### src/rtl/lives_manager.sv
// Player life counter with hit -> invulnerability/blink -> play sequencing and game-over.
// Optional LIVES_AUTORESTART_EN: OVER returns to IDLE after RESTART_FRAMES frame ticks.
module lives_manager #(
    parameter int START_LIVES    = 3,
    parameter int MAX_LIVES      = 3,
    parameter int INVULN_FRAMES  = 120,
    parameter int BLINK_FRAMES   = 8,
    parameter int RESTART_FRAMES = 180
) (
    input  logic       clk,
    input  logic       rst,
    input  logic       frame_tick,
    input  logic       new_game,
    input  logic       hit,
    input  logic       extra_life,
    output logic [1:0] lives,
    output logic       invuln,
    output logic       blink_hide,
    output logic       life_lost,
    output logic       game_over,
    output logic [1:0] state_dbg   // 0 IDLE, 1 PLAY, 2 INVULN, 3 OVER
);

    localparam int INV_W = $clog2(INVULN_FRAMES + 1);
    localparam int BLK_W = $clog2(BLINK_FRAMES + 1);

    typedef enum logic [1:0] {
        IDLE   = 2'd0,
        PLAY   = 2'd1,
        INVULN = 2'd2,
        OVER   = 2'd3
    } state_t;

    state_t             state;
    logic [INV_W-1:0]   inv_cnt;
    logic [BLK_W-1:0]   blink_cnt;

    // Elaboration-time parameter sanity checks; no hardware is produced.
    if (MAX_LIVES < 1 || MAX_LIVES > 3) begin : g_bad_max
        $error("MAX_LIVES must be 1..3");
    end
    if (START_LIVES < 1 || START_LIVES > MAX_LIVES) begin : g_bad_start
        $error("START_LIVES must be 1..MAX_LIVES");
    end
    if (INVULN_FRAMES < 1 || BLINK_FRAMES < 1 || RESTART_FRAMES < 1) begin : g_bad_frames
        $error("frame counts must be >= 1");
    end

`ifdef LIVES_AUTORESTART_EN
    localparam int RST_W = $clog2(RESTART_FRAMES + 1);
    logic [RST_W-1:0] restart_cnt;
`endif

    assign state_dbg = state;

    always_ff @(posedge clk) begin
        if (rst) begin
            state      <= IDLE;
            lives      <= 2'd0;
            invuln     <= 1'b0;
            blink_hide <= 1'b0;
            life_lost  <= 1'b0;
            game_over  <= 1'b0;
            inv_cnt    <= '0;
            blink_cnt  <= '0;
`ifdef LIVES_AUTORESTART_EN
            restart_cnt <= '0;
`endif
        end else begin
            life_lost <= 1'b0;
            if (new_game) begin
                state      <= PLAY;
                lives      <= 2'(START_LIVES);
                invuln     <= 1'b0;
                blink_hide <= 1'b0;
                game_over  <= 1'b0;
                inv_cnt    <= '0;
                blink_cnt  <= '0;
`ifdef LIVES_AUTORESTART_EN
                restart_cnt <= '0;
`endif
            end else begin
                case (state)
                    PLAY: begin
                        // A hit wins over both extra_life and frame_tick this cycle.
                        if (hit) begin
                            life_lost <= 1'b1;
                            if (lives > 2'd1) begin
                                lives      <= lives - 2'd1;
                                state      <= INVULN;
                                invuln     <= 1'b1;
                                blink_hide <= 1'b1;
                                inv_cnt    <= INV_W'(INVULN_FRAMES);
                                blink_cnt  <= '0;
                            end else begin
                                lives     <= 2'd0;
                                state     <= OVER;
                                game_over <= 1'b1;
`ifdef LIVES_AUTORESTART_EN
                                restart_cnt <= RST_W'(RESTART_FRAMES);
`endif
                            end
                        end else if (extra_life && lives < 2'(MAX_LIVES)) begin
                            lives <= lives + 2'd1;
                        end
                    end
                    INVULN: begin
                        if (extra_life && lives < 2'(MAX_LIVES)) begin
                            lives <= lives + 2'd1;
                        end
                        if (frame_tick) begin
                            inv_cnt <= inv_cnt - INV_W'(1);
                            if (inv_cnt == INV_W'(1)) begin
                                state      <= PLAY;
                                invuln     <= 1'b0;
                                blink_hide <= 1'b0;
                                blink_cnt  <= '0;
                            end else if (blink_cnt == BLK_W'(BLINK_FRAMES - 1)) begin
                                blink_cnt  <= '0;
                                blink_hide <= ~blink_hide;
                            end else begin
                                blink_cnt <= blink_cnt + BLK_W'(1);
                            end
                        end
                    end
                    OVER: begin
`ifdef LIVES_AUTORESTART_EN
                        if (frame_tick) begin
                            if (restart_cnt <= RST_W'(1)) begin
                                restart_cnt <= '0;
                                state       <= IDLE;
                                game_over   <= 1'b0;
                            end else begin
                                restart_cnt <= restart_cnt - RST_W'(1);
                            end
                        end
`endif
                    end
                    default: begin
                    end
                endcase
            end
        end
    end

endmodule
### config.mk
export PLATFORM = ihp-sg13g2
export DESIGN_NAME = lives_manager
export DESIGN_NICKNAME = d
export VERILOG_FILES = /design/src/rtl/lives_manager.sv
export SDC_FILE = /design/constraint.sdc
export NUM_CORES = 1
export LEC_CHECK = 0
export BUFFER_PORTS_ARGS = -buffer_cell sg13g2_buf_2
export CORE_MARGIN = 20
export CORE_UTILIZATION = 40
export DETAILED_ROUTE_END_ITERATION = 6
export SETUP_SLACK_MARGIN = 0.5
export SYNTH_ARGS = -nofsm -noshare
export SYNTH_HDL_FRONTEND = slang
export SYNTH_SLANG_ARGS = --single-unit
### constraint.sdc
create_clock -name clk -period 2.2 [get_ports clk]
set_clock_uncertainty 0.15 [all_clocks]
set_input_delay 0.55 -clock clk [delete_from_list [all_inputs] [get_ports clk]]
set_output_delay 0.55 -clock clk [all_outputs]
set_load 0.005 [all_outputs]
Word-level counts from Yosys, hierarchy flattened
Cells that the tools add are included.
{ "classes": {"addsub": 4, "magnitude_cmp": 2, "n_eq_ne": 12, "n_mux": 31, "bitwise_logic": 3, "reduce_logical": 11} }
{ "op_table": {"columns": ["op", "n"], "rows": [
  ["7-bit 2-to-1 mux", 3],
  ["4-bit 2-to-1 mux", 5],
  ["2-bit 2-to-1 mux", 7],
  ["7-bit one-hot mux with 2 select lines", 1],
  ["3-bit inequality test, second input constant", 4],
  ["4-bit AND reduction", 3],
  ["1-bit 2-to-1 mux", 10],
  ["5-bit AND reduction", 2],
  ["2-bit inequality test, second input constant", 4],
  ["2-bit one-hot mux with 2 select lines", 2],
  ["4-bit one-hot mux with 2 select lines", 1],
  ["7-bit by 1-bit == test with 1-bit output, second input constant", 1],
  ["7-bit by 1-bit subtractor with 7-bit output, second input constant", 1],
  ["4-bit by 1-bit adder with 4-bit output, second input constant", 1],
  ["4-bit by 3-bit == test with 1-bit output, second input constant", 1],
  ["1-bit one-hot mux with 2 select lines", 2],
  ["1-bit NOT", 3],
  ["3-bit AND reduction", 1],
  ["3-bit nonzero test", 1],
  ["3-bit OR reduction", 1],
  ["2-bit by 1-bit adder with 2-bit output, second input constant", 1],
  ["2-bit by 1-bit == test with 1-bit output, second input constant", 1],
  ["2-bit == test, second input constant", 1],
  ["2-bit by 1-bit greater-than comparator with 1-bit output, second input constant", 1],
  ["other kinds (5)", 5]
]} }
{ "totals": {"register_bits": 19, "input_bits": 6, "elab_cells": 72} }

Longest topological paths before layout
Gate-level depths: netlist (run 1).
{ "depth": {"word_depth": 6, "mapped_depth": 6} }

Worst setup path after synthesis (run 1)
OpenSTA, ideal clock, no wires.
{ "synth_path": {"kind": "input -> register", "from": "in hit", "to": "reg inv_cnt[6]", "setup_ns": 0.138, "t_arrival_ns": 1.247, "t_required_ns": 1.912, "path_slack_ns": 0.665, "stages": 6, "path_cell_list": "and2_1 > a22oi_1 > buf_4 > or4_1 > or2_1 > a221oi_1"} }
{ "synth_via": {"elab_chain_len": 2} }
{ "synth_lines": {"columns": ["element", "line", "text"], "rows": [
  ["start, declared", "14", "input logic hit,"],
  ["2-bit inequality test (no line)", null, null],
  ["4-bit AND reduction (no line)", null, null],
  ["end signal, assigned", "93", "inv_cnt <= INV_W'(INVULN_FRAMES);"],
  ["end signal, assigned", "112", "inv_cnt <= inv_cnt - INV_W'(1);"],
  ["end, declared", "35", "logic [INV_W-1:0] inv_cnt;"]
]} }
No other way between the ends.
A chain may end at the register's enable or synchronous reset.

Worst setup path in the final report (run 1)
Ends and elaborated chain as after synthesis.

==> impl_results.md, run 1 <==
* IR drop worst, VDD at 2.783 mV
* Cts-stage hold buffer count at 0
* Post-layout min period at 1498 ps
* Layout Nets at 155
* Leakage at 126.6 nW
* Tot Pwr at 0.0006436 W
* Slew @ Worst Pin at 351.9 ps
* Drt via density at 5.547
* DR iter-0 viols at 52
* Share of cells above drive strength 1 at 13.51%
* Utilization after layout at 51.95%
* Final antenna-violating net count at 0
* Initial Utilization at 44.66%
* Worst Path Arrival at 1410 ps
* Status: finished clean
* # H-tree levels at 2
* Root Buffer: buf_2
* Fin crit share at 68.09%
* Sequential area share after synthesis at 52.03%
* Mapped Cells at 111
* Setup CP Type: in2reg
* CP Launch Type: input port
* # setup viols final at 0
* I/O pins at 14
* Ys Warns at 1
* Post-DR wirelength/cell at 19.82 um
* Gr usage total at 4.055%
* Vias in the first global route at 831
* Ant diodes at 0
* Total congestion overflow at 0
* Placed Cells at 142
* Synth top area share at 52.03%
* PortBufs at 13
* Post-route DRC at 0
* Pwr dens at 309.3 nW/um^2
* Largest net degree at the start of global routing at 9
* Syn avg cell area at 16.12 sq um
* Initial antenna violation count at 0
* Vias at 821
* Rel. slew slack at 85.97%
* Mapped cell area at 1789 sq um
* Die footprint at 11420 sq um
* Max-cap violation count at 0
* Post-synth top area cell: dfrbpq_1
* Worst skew pair latency at 190 ps
* Post-CTS Resized at 0
* CTS Buf Count at 5
* DP Area at 2030 sq um
* GPL Wtd Cong at 0.4683
* Die Span Y at 106.9 um
* Slew Viols, Final at 0
* Crit-path max FO at 6
* Yosys reg bits at 19
* Clk pin slew, worst setup/hold paths at 60 ps
* Detailed-route wire length at 2.933 mm
* Post-CTS Setup Inserts at 0
* CP required at 2110 ps
* RSZ-0062 raised after global routing: no
* Final count of hold timing violations at 0
* HP Class: reg2reg
* Final non-filler cell total at 148
* Wire length of the first global-routing pass at 4.910 mm
* Fmax at 667.6 MHz
* Core area at 4006 sq um
* Library cells used by synthesis at 25
* Fin Setup TNS at 0 ps
* CTS max path bufs at 2
* Leading post-synthesis cells by cell area: dfrbpq_1 52%, a21oi_1 7.1%, nor2_1 6.5%
* Die X-Extent at 106.9 um
* Clock sink count at 19
* Pre-antenna DRT Iters at 4
* Num rows at 16
* N_taps at 0
* Max-fanout violation count at 0
* Most frequent cells in the layout: 19 x dfrbpq_1, 19 x tiehi, 18 x buf_2, 16 x nor2_1, 14 x a21oi_1
* Post-DP HPWL at 2.281 mm
* Finished Cell Area at 2081 sq um
* CTS tree: built
* Area growth, synth to finish at 16.33%
* CP Capture Type: flop
==> cell families after synthesis <==
logic type | count (synthesis) | synth area share, %
and+or+nand+nor | 53 | 26.17
AOI/OAI and AO/OA | 28 | 15.11
DFF | 19 | 52.03
xor gates and xnor gates | 5 | 4.057
buffers and inverters | 5 | 2.231
other | 1 | 0.4057
==> synth_stat cells <==
library cell,instances
or4_1,1
nand3b_1,1
nor2b_1,4
tiehi,1
nor4_1,2
nor3_1,6
nand2_1,9
buf_4,1
xor2_1,2
nor4_2,1
a22oi_1,3
or3_1,1
dfrbpq_1,19
a221oi_1,2
nand3_1,3
nor2_1,16
and2_1,1
buf_1,2
nand2b_1,5
inv_1,2
nor2b_2,1
or2_1,2
o21ai_1,9
xnor2_1,3
a21oi_1,14
==> layer usage <==
metal	wire (um)	share of wire [%]	track usage, %	vias to the layer above
Metal1	-	-	-	454
Metal3	1273	43	6.005	15
Metal2	1603	55	10.84	352
Metal4	56	1.9	0	0
Metal5	0	0	0	-
==> per-stage QoR <==
step                      hold slack [ps]  worst slack (ps)
after global placement              129.7             545.0
after floorplan                     114.9             665.2
final                               153.7             702.0
after global routing                178.7             652.7
after CTS                           158.1             720.4
after detailed placement            143.0             511.5
==> layout make-up <==
cell class                      instances  area, sq um
Clock buffer                            5        45.36
Clock inverter                          1        5.443
Fill cell                             238         1925
Inverter                                2        10.89
Multi-Input combinational cell         86        811.0
Sequential cell                        19        930.8
Tie cell                               19        137.9
Timing Repair Buffer                   16        139.7
==> critical path: stages <==
cell      delay, ps
buf_2            80
and2_1          130
a22oi_1         160
or4_1           250
or2_1           120
a221oi_1        120
==> sequential cells by signal (all words and copies together), names as in the netlist <==
register	cells
game_over	1
lives	2
blink_cnt	4
blink_hide	1
invuln	1
state_dbg	2
life_lost	1
inv_cnt	7
==> path summary, 6_finish.rpt <==
check / depth (start not counted) / startpoint / slack [ps] / to
max: 6 / hit / 700 / inv_cnt[6]
min: 2 / blink_cnt[3] / 150 / blink_cnt[3]
max reg2reg: 5 / state_dbg[0] / 790 / inv_cnt[6]
min reg2reg: 2 / blink_cnt[3] / 150 / blink_cnt[3]
==> report_power, final <==
part / total, W / internal (W) / switching [W]
Combinational: 0.0000435 / 0.0000186 / 0.0000249
Sequential: 0.000482 / 0.000475 / 0.00000706
Clock: 0.000118 / 0.0000465 / 0.0000712
(Power assumes the default switching activity.)
==> inputs of run 2 (changes only) <==
--- a/config.mk
+++ b/config.mk
@@ -5,6 +5,7 @@
 export SDC_FILE = /design/constraint.sdc
 export NUM_CORES = 1
 export LEC_CHECK = 0
+export ABC_AREA = 1
 export BUFFER_PORTS_ARGS = -buffer_cell sg13g2_buf_2
 export CORE_MARGIN = 20
 export CORE_UTILIZATION = 40
==> constraint.sdc (replaced) <==
create_clock -name clk -period 1.56 [get_ports clk]
set_clock_uncertainty 0.15 [all_clocks]
set_input_delay 0.39 -clock clk [delete_from_list [all_inputs] [get_ports clk]]
set_output_delay 0.39 -clock clk [all_outputs]
set_load 0.005 [all_outputs]
==> run 2 against run 1 <==
Effect of this change:
- via count rose by 21%
- clock power rose by 52%
- core utilization rose by 4.9 points
- worst setup slack got worse by 300 ps
- highest routed layer unchanged
- routed wire length rose by 20%
- sequential share of layout area fell by 7.3 points
- sequential power rose by 43%
- synthesized area rose by 8.7%
==> impl_results.md, run 2 <==
* Ys Warns at 1 (unchanged)
* Post-layout min period at 1158 ps
* Synth top area share at 47.85% (-4.2 points)
* Mux contribution to synthesized area at 0% (unchanged)
* Core area at 4442 sq um (+11%)
* Die footprint at 12040 sq um (+5.4%)
* RR Startpoint: state_dbg[1]
* FF/Latch Area at 945.3 sq um (+1.6%)
* CTS tree: built
* Worst skew pair latency at 210 ps (+20 ps)
* Top-count cell post-synth: nand2_1
* Max-cap violation count at 0 (unchanged)
* Status: finished clean
* DR iter-0 viols at 45 (-13%)
* Post-DP HPWL at 2.551 mm (+12%)
* Slew Viols, Final at 0 (unchanged)
* Largest net degree at the start of global routing at 9 (unchanged)
* CTS max path bufs at 2 (unchanged)
* Crit-path max FO at 6 (unchanged)
* Synth Flop Type: dfrbpq_1
* FF-to-FF End: inv_cnt[4]
* Worst Path Arrival at 1080 ps (-330 ps)
* Post-synth top area cell: dfrbpq_1
* Hold Crit Depth at 2 (unchanged)
* Mapped cell area at 1945 sq um (+8.7%)
* Most frequent cells in the layout: 22 x buf_2, 19 x tiehi, 18 x nand2_2, 17 x buf_1
* Compound-Gate Fraction of Synth Area at 10.63% (-4.5 points)
* # H-tree levels at 2 (unchanged)
* Slew @ Worst Pin at 255.0 ps (-96.91 ps)
* Post-DR wirelength/cell at 18.02 um (-9.1%)
* Largest regs: inv_cnt (7), blink_cnt (4)
* # setup viols final at 0 (unchanged)
* Initial Utilization at 43.79% (-0.86 points)
* Commonest non-fill, non-tap cell in the layout: buf_2
* Area growth, synth to finish at 29.85%
* Largest register FFs at 7 (unchanged)
* Layout Nets at 202 (+30%)
* CP Launch Type: flop
* Final antenna-violating net count at 0 (unchanged)
* Rel. slew slack at 89.83% (+3.9 points)
* Root Buffer: buf_2
* Drt via density at 5.097 (-8.1%)
* Die X-Extent at 109.7 um (+2.7%)
* Filler cells at 259 (+8.8%)
* Vias in the first global route at 976 (+17%)
* Num rows at 17 (+1)
* Post-synthesis simple-gate area fraction at 33.96% (+7.8 points)
* Library cells used by synthesis at 20 (-20%)
* IR drop worst, VDD at 3.964 mV (+42%)
* HP Class: reg2reg
* RSZ-0062 raised after global routing: yes
* CTS Buf Count at 5 (unchanged)
* Fin worst setup slack at 402.3 ps (-299.7 ps)
* Wire length of the first global-routing pass at 5.515 mm (+12%)
* Leading post-synthesis cells by cell area: dfrbpq_1 48%, nand2_1 11%, a21oi_1 7.0%
* Fin crit share at 74.21%
* Largest family of logic cells by synthesized area: simple AND/OR/NAND/NOR gates
* Detailed-route wire length at 3.513 mm (+20%)
* Pre-CTS WS at 179.8 ps (-331.7 ps)
* Sequential area share after synthesis at 47.85% (-4.2 points)
* PortBufs at 13 (unchanged)
* GPL Wtd Cong at 0.5032 (+7.5%)
* Post-route DRC at 0 (unchanged)
* Total congestion overflow at 0 (unchanged)
* Commonest cells in the synthesized netlist: 30 x nand2_1, 19 x dfrbpq_1, 16 x inv_1
* Fin Setup TNS at 0 ps (unchanged)
* Ant diodes at 0 (unchanged)
* Gr usage total at 4.149% (+0.093 points)
* Clk pin slew, worst setup/hold paths at 70 ps (about the same)
* CP required at 1490 ps (-620 ps)
* Clock sink count at 19 (unchanged)
* Leakage at 129.6 nW (+2.3%)
* Max-fanout violation count at 0 (unchanged)
* Setup CP Type: reg2reg
* Hold path start: blink_cnt[3]
* Post-synthesis xor/xnor area fraction at 0% (-4.1 points)
* Vias at 994 (+21%)
* Mapped Cells at 137 (+23%)
* Syn avg cell area at 14.20 sq um (-12%)
* R2R setup slack at 400 ps (-390 ps)
* Die Span Y at 109.7 um (+2.7%)
* Multi-input logic area at 950.7 sq um (+17%)
* I/O pins at 14 (unchanged)
* Pre-antenna DRT Iters at 4 (unchanged)
* CP Capture Type: flop
* Fmax at 863.8 MHz
* Top reg by flops: inv_cnt
* Share of cells above drive strength 1 at 34.87% (+21 points)
* Final count of hold timing violations at 0 (unchanged)
* Initial antenna violation count at 0 (unchanged)
* Pwr dens at 395.6 nW/um^2 (+28%)
* R2R depth at 9 (+4)
* Yosys reg bits at 19 (unchanged)
* N_taps at 0 (unchanged)
* Hold Path End: blink_cnt[3]
## run 2: cell types whose count changed after synthesis, moves of 4 or more
| cell | delta |
|---|---|
| nand2_1 | +21 |
| nand2b_1 | -5 |
| nand2b_2 | +4 |
| inv_1 | +14 |
| nand3_1 | +8 |
| nand2_2 | +4 |
| o21ai_1 | -4 |
## run 2: stage by stage
| stage | hold WS, ps | instances | cell area [sq um] | power, W | util (%) |
|---|---|---|---|---|---|
| 2_1_floorplan | 103.0 | 155 | 2076 | 0.0007656 | - |
| 3_3_place_gp | 118.2 | 168 | 2179 | 0.0007913 | 49.06 |
| 3_5_place_dp | 122.7 | 168 | 2179 | 0.0007942 | 49.06 |
| 4_1_cts | 143.1 | 186 | 2390 | 0.0009817 | 53.80 |
| 5_1_grt | 141.1 | 195 | 2526 | 0.001034 | 56.86 |
| 6_report | 135.2 | 195 | 2526 | 0.0009992 | 56.86 |
## run 2: area by class of cell
| type | count | share of cell area (%) |
|---|---|---|
| multi-input cells | 97 | 37.64 |
| flip-flops and latches | 19 | 37.43 |
| repair buffers | 35 | 12.79 |
| tie cells | 19 | 5.460 |
| inverters | 19 | 4.670 |
| clock buffers | 5 | 1.796 |
| clock inverters | 1 | 0.2155 |
## run 2: how the worst max path moves through the flow
stage          slack [ps]         start      endpoint  cells past startpoint
6_report              400  state_dbg[1]    inv_cnt[4]                      9
5_1_grt               350  state_dbg[1]    blink_hide                     11
4_1_cts               430  state_dbg[0]  state_dbg[0]                      2
3_5_place_dp          180           hit    blink_hide                     10
3_3_place_gp          220           hit    blink_hide                     10
2_1_floorplan         450           hit    blink_hide                      7
## run 2: repair_timing
item	in CTS	in global routing
endpoints found under the setup margin	20	21
setup buffers	12	9
hold buffers	0	0
pin swaps	2	7
resized for setup	17	18
hold endpoints to repair	0	0
## run 2: logic make-up (layout without fill, tap and decap cells)
group                  after synthesis  in the layout
buffers and inverters               20             60
other                                1             19
AOI/OAI and AO/OA                   22             22
and+or+nand+nor                     75             75
DFF                                 19             19
## run 2: report_power, final
group / total (W) / internal, W / switching (W)
registers: 0.000690 / 0.000679 / 0.0000112
clock network: 0.000179 / 0.0000658 / 0.000113
logic: 0.000130 / 0.0000580 / 0.0000719
## run 2: worst max-delay path, cell delays in order (launching register included)
cell and delay (ps):
dfrbpq_2 240, inv_2 40, nor2_2 70, nand2_2 70, nand2_2 40, nand2b_2 80, buf_1 80, buf_2 80
o21ai_1 90, a21oi_1 80
## run 2: layer usage
layer,share of wire (%),global-route usage (%),wire length (um),up-vias
Metal1,-,-,-,549
Metal2,54,10.43,1887,427
Metal3,44,6.647,1537,18
Metal4,2.5,0,88,0
Metal5,0,0,0,-
==> inputs of run 3 (changes only) <==
==> constraint.sdc (replaced) <==
create_clock -name clk -period 1.1 [get_ports clk]
set_clock_uncertainty 0.15 [all_clocks]
set_input_delay 0.275 -clock clk [delete_from_list [all_inputs] [get_ports clk]]
set_output_delay 0.275 -clock clk [all_outputs]
set_load 0.005 [all_outputs]
==> run 3 against run 2 <==
Effect of this change:
- the flow now finishes with violations (setup timing)
- clock-buffer cell count is 2 higher
- combinational power up 55%
- sequential power increased by 42%
- hold slack got worse by 74 ps
- die area stayed put
- cell count up 5.1%
- critical path depth grew 1
- first-iteration DRC count is 47% higher
- register-to-register slack worse by 460 ps
- fmax shrank 0.33%
- worst setup slack worse by 460 ps
==> impl_results.md, run 3 (synthesis results as in run 2) <==
* Leakage at 125.7 nW (-3.0%)
* Detailed-route wire length at 3.844 mm (+9.4%)
* Area growth, synth to finish at 36.38%
* Die footprint at 12040 sq um (unchanged)
* Crit path buffers/inverters at 7 (+4)
* Hold Slack at 60.93 ps (-74.31 ps)
* Post-route DRC at 0 (unchanged)
* Cell Chain, Critical Path: inv_4 > nor2_2 > nand2_2 > buf_1 > buf_2 > buf_2 > buf_1 > buf_1 > buf_2 > nor2_2
* Clock sink count at 19 (unchanged)
* # setup viols final at 12 (+12)
* Fmax at 860.9 MHz (-0.33%)
* Largest net degree at the start of global routing at 9 (unchanged)
* GPL Wtd Cong at 0.4940 (-1.8%)
* GR peak layer: Metal2
* Post-layout min period at 1162 ps (+3.868 ps)
* Num rows at 17 (unchanged)
* Vias at 1053 (+5.9%)
* GR Layer Usage Metal3 at 6.292% (-0.35 points)
* Core area at 4442 sq um (unchanged)
* Layout Nets at 210 (+4.0%)
* Die Span Y at 109.7 um (unchanged)
* Gr usage total at 4.700% (+0.55 points)
* Pre-antenna DRT Iters at 4 (unchanged)
* CP Launch Type: flop
* Critical-path top delay cell: dfrbpq_2
* Setup CP Type: reg2reg
* Max-cap violation count at 0 (unchanged)
* IR drop worst, VDD at 6.492 mV (+64%)
* CTS Buf Count at 5 (unchanged)
* Cts-stage hold buffer count at 0 (unchanged)
* Switching share of total power at 19.84% (+0.21 points)
* Largest regs: inv_cnt (7), blink_cnt (4)
* HP Class: in2reg
* DR iter-0 viols at 66 (+47%)
* Ant diodes at 0 (unchanged)
* R2R setup slack at -60 ps (-460 ps)
* Pint at 0.001165 W (+45%)
* Failing checks: setup timing
* Initial antenna violation count at 0 (unchanged)
* Crit-path max FO at 3 (-3)
* Status: finished with violations
* CP required at 1020 ps (-470 ps)
* Fin crit share at 105.6% (+31 points)
* Die X-Extent at 109.7 um (unchanged)
* Top reg by flops: inv_cnt
* Register share of total power at 67.3% (-1.8 points)
* Max-fanout violation count at 0 (unchanged)
* Commonest non-fill, non-tap cell in the layout: buf_2
* Logic pwr share at 13.9% (+0.9 points)
* CTS tree: built
* Share of cells above drive strength 1 at 40.49% (+5.6 points)
* Rel. slew slack at 94.31% (+4.5 points)
* Root Buffer: buf_2
* Pwr dens at 548.1 nW/um^2 (+39%)
* Vias in the first global route at 1051 (+7.7%)
* N_taps at 0 (unchanged)
* Crit-path max cell delay at 230 ps (about the same)
* Total congestion overflow at 0 (unchanged)
* CTS max path bufs at 2 (unchanged)
* Final antenna-violating net count at 0 (unchanged)
* Filler cells at 241 (-6.9%)
* Slew Viols, Final at 0 (unchanged)
* Post-DP HPWL at 2.786 mm (+9.2%)
* DP Area at 2288 sq um (+5.0%)
* Worst skew pair latency at 200 ps (about the same)
* Metal2 GRT Util at 13.43% (+3.0 points)
* PortBufs at 13 (unchanged)
* Slew @ Worst Pin at 142.6 ps (-112.4 ps)
* Fin worst setup slack at -61.53 ps (-463.9 ps)
* Wire length of the first global-routing pass at 6.314 mm (+14%)
* Clock network power share at 18.9% (+1.0 points)
* Most frequent cells in the layout: 28 x buf_2, 21 x buf_1, 19 x tiehi, 17 x nand2_1, 17 x nand2_2
* Finished Cell Area at 2653 sq um (+5.0%)
* Drt via density at 5.137 (+0.77%)
* CP Capture Type: flop
* Delay-heaviest family, CP: buffers and inverters
* I/O pins at 14 (unchanged)
* RSZ-0062 raised after global routing: yes
* Fin Setup TNS at -301.2 ps (-301.2 ps)
* Post-DR wirelength/cell at 18.75 um (+4.1%)
* # H-tree levels at 2 (unchanged)
* Sw power at 0.0002884 W (+47%)
* Largest register FFs at 7 (unchanged)
* Final count of hold timing violations at 0 (unchanged)
* Worst Path Arrival at 1080 ps (about the same)
* Metal4 track utilization from global routing at 0.03949% (+0.039 points)
* Clk pin slew, worst setup/hold paths at 70 ps (about the same)
* Initial Utilization at 43.79% (unchanged)
## run 3: cell count changes in the layout (fill, tap and decap cells not counted), sizes merged
| cell | previous run | this run |
|---|---|---|
| buf | 40 | 50 |
## run 3: cell type report
class	count	area, sq um	area share (%)
tie	19	137.9	5.198
sequential	19	943.5	35.57
clock inverter	1	5.443	0.2052
timing repair buffer	43	391.9	14.77
inverter	19	117.9	4.446
clock buffer	7	59.88	2.257
multi-input combinational	97	996.1	37.55
## run 3: metal layers
| layer | share of wire [%] | wire (um) |
|---|---|---|
| Metal2 | 59 | 2283 |
| Metal3 | 37 | 1441 |
| Metal4 | 3.1 | 119 |
| Metal5 | 0 | 0 |
## run 3: power by group through the flow
stage	sequential (W)	combinational, W	clock, W
finish	0.000978	0.000202	0.000274
floorplan	0.000991	0.000100	0
global route	0.000977	0.000223	0.000317
global placement	0.000994	0.000145	0
detailed placement	0.000995	0.000150	0
CTS	0.000975	0.000181	0.000288
## run 3: metrics by stage
stage	worst slack, ps	cells	utilization [%]	total power [W]
2_1_floorplan	39.74	155	-	0.001091
3_3_place_gp	23.00	178	51.51	0.001139
3_5_place_dp	-37.28	178	51.51	0.001145
4_1_cts	-34.94	201	57.19	0.001444
5_1_grt	-109.1	205	59.72	0.001517
6_report	-61.53	205	59.72	0.001454
## run 3: worst paths after layout
kind | startpoint | endpoint | depth (start not counted)
hold / removal | rst | lives[1] | 2
setup reg to reg | state_dbg[0] | life_lost | 10
hold reg to reg | blink_cnt[3] | blink_cnt[3] | 2
setup / recovery | state_dbg[0] | life_lost | 10
## run 3: what timing repair did
item                       in CTS  in global routing
resized for setup              15                 25
pin swaps                      12                 12
setup endpoints to repair      27                 27
setup buffers                  15                  4
## run 3: worst register-to-register path: cells and delay by family, from the launching register on
kind | cells | stage delay (ps)
simple gates | 3 | 190
flops | 1 | 230
buf+inv | 7 | 470
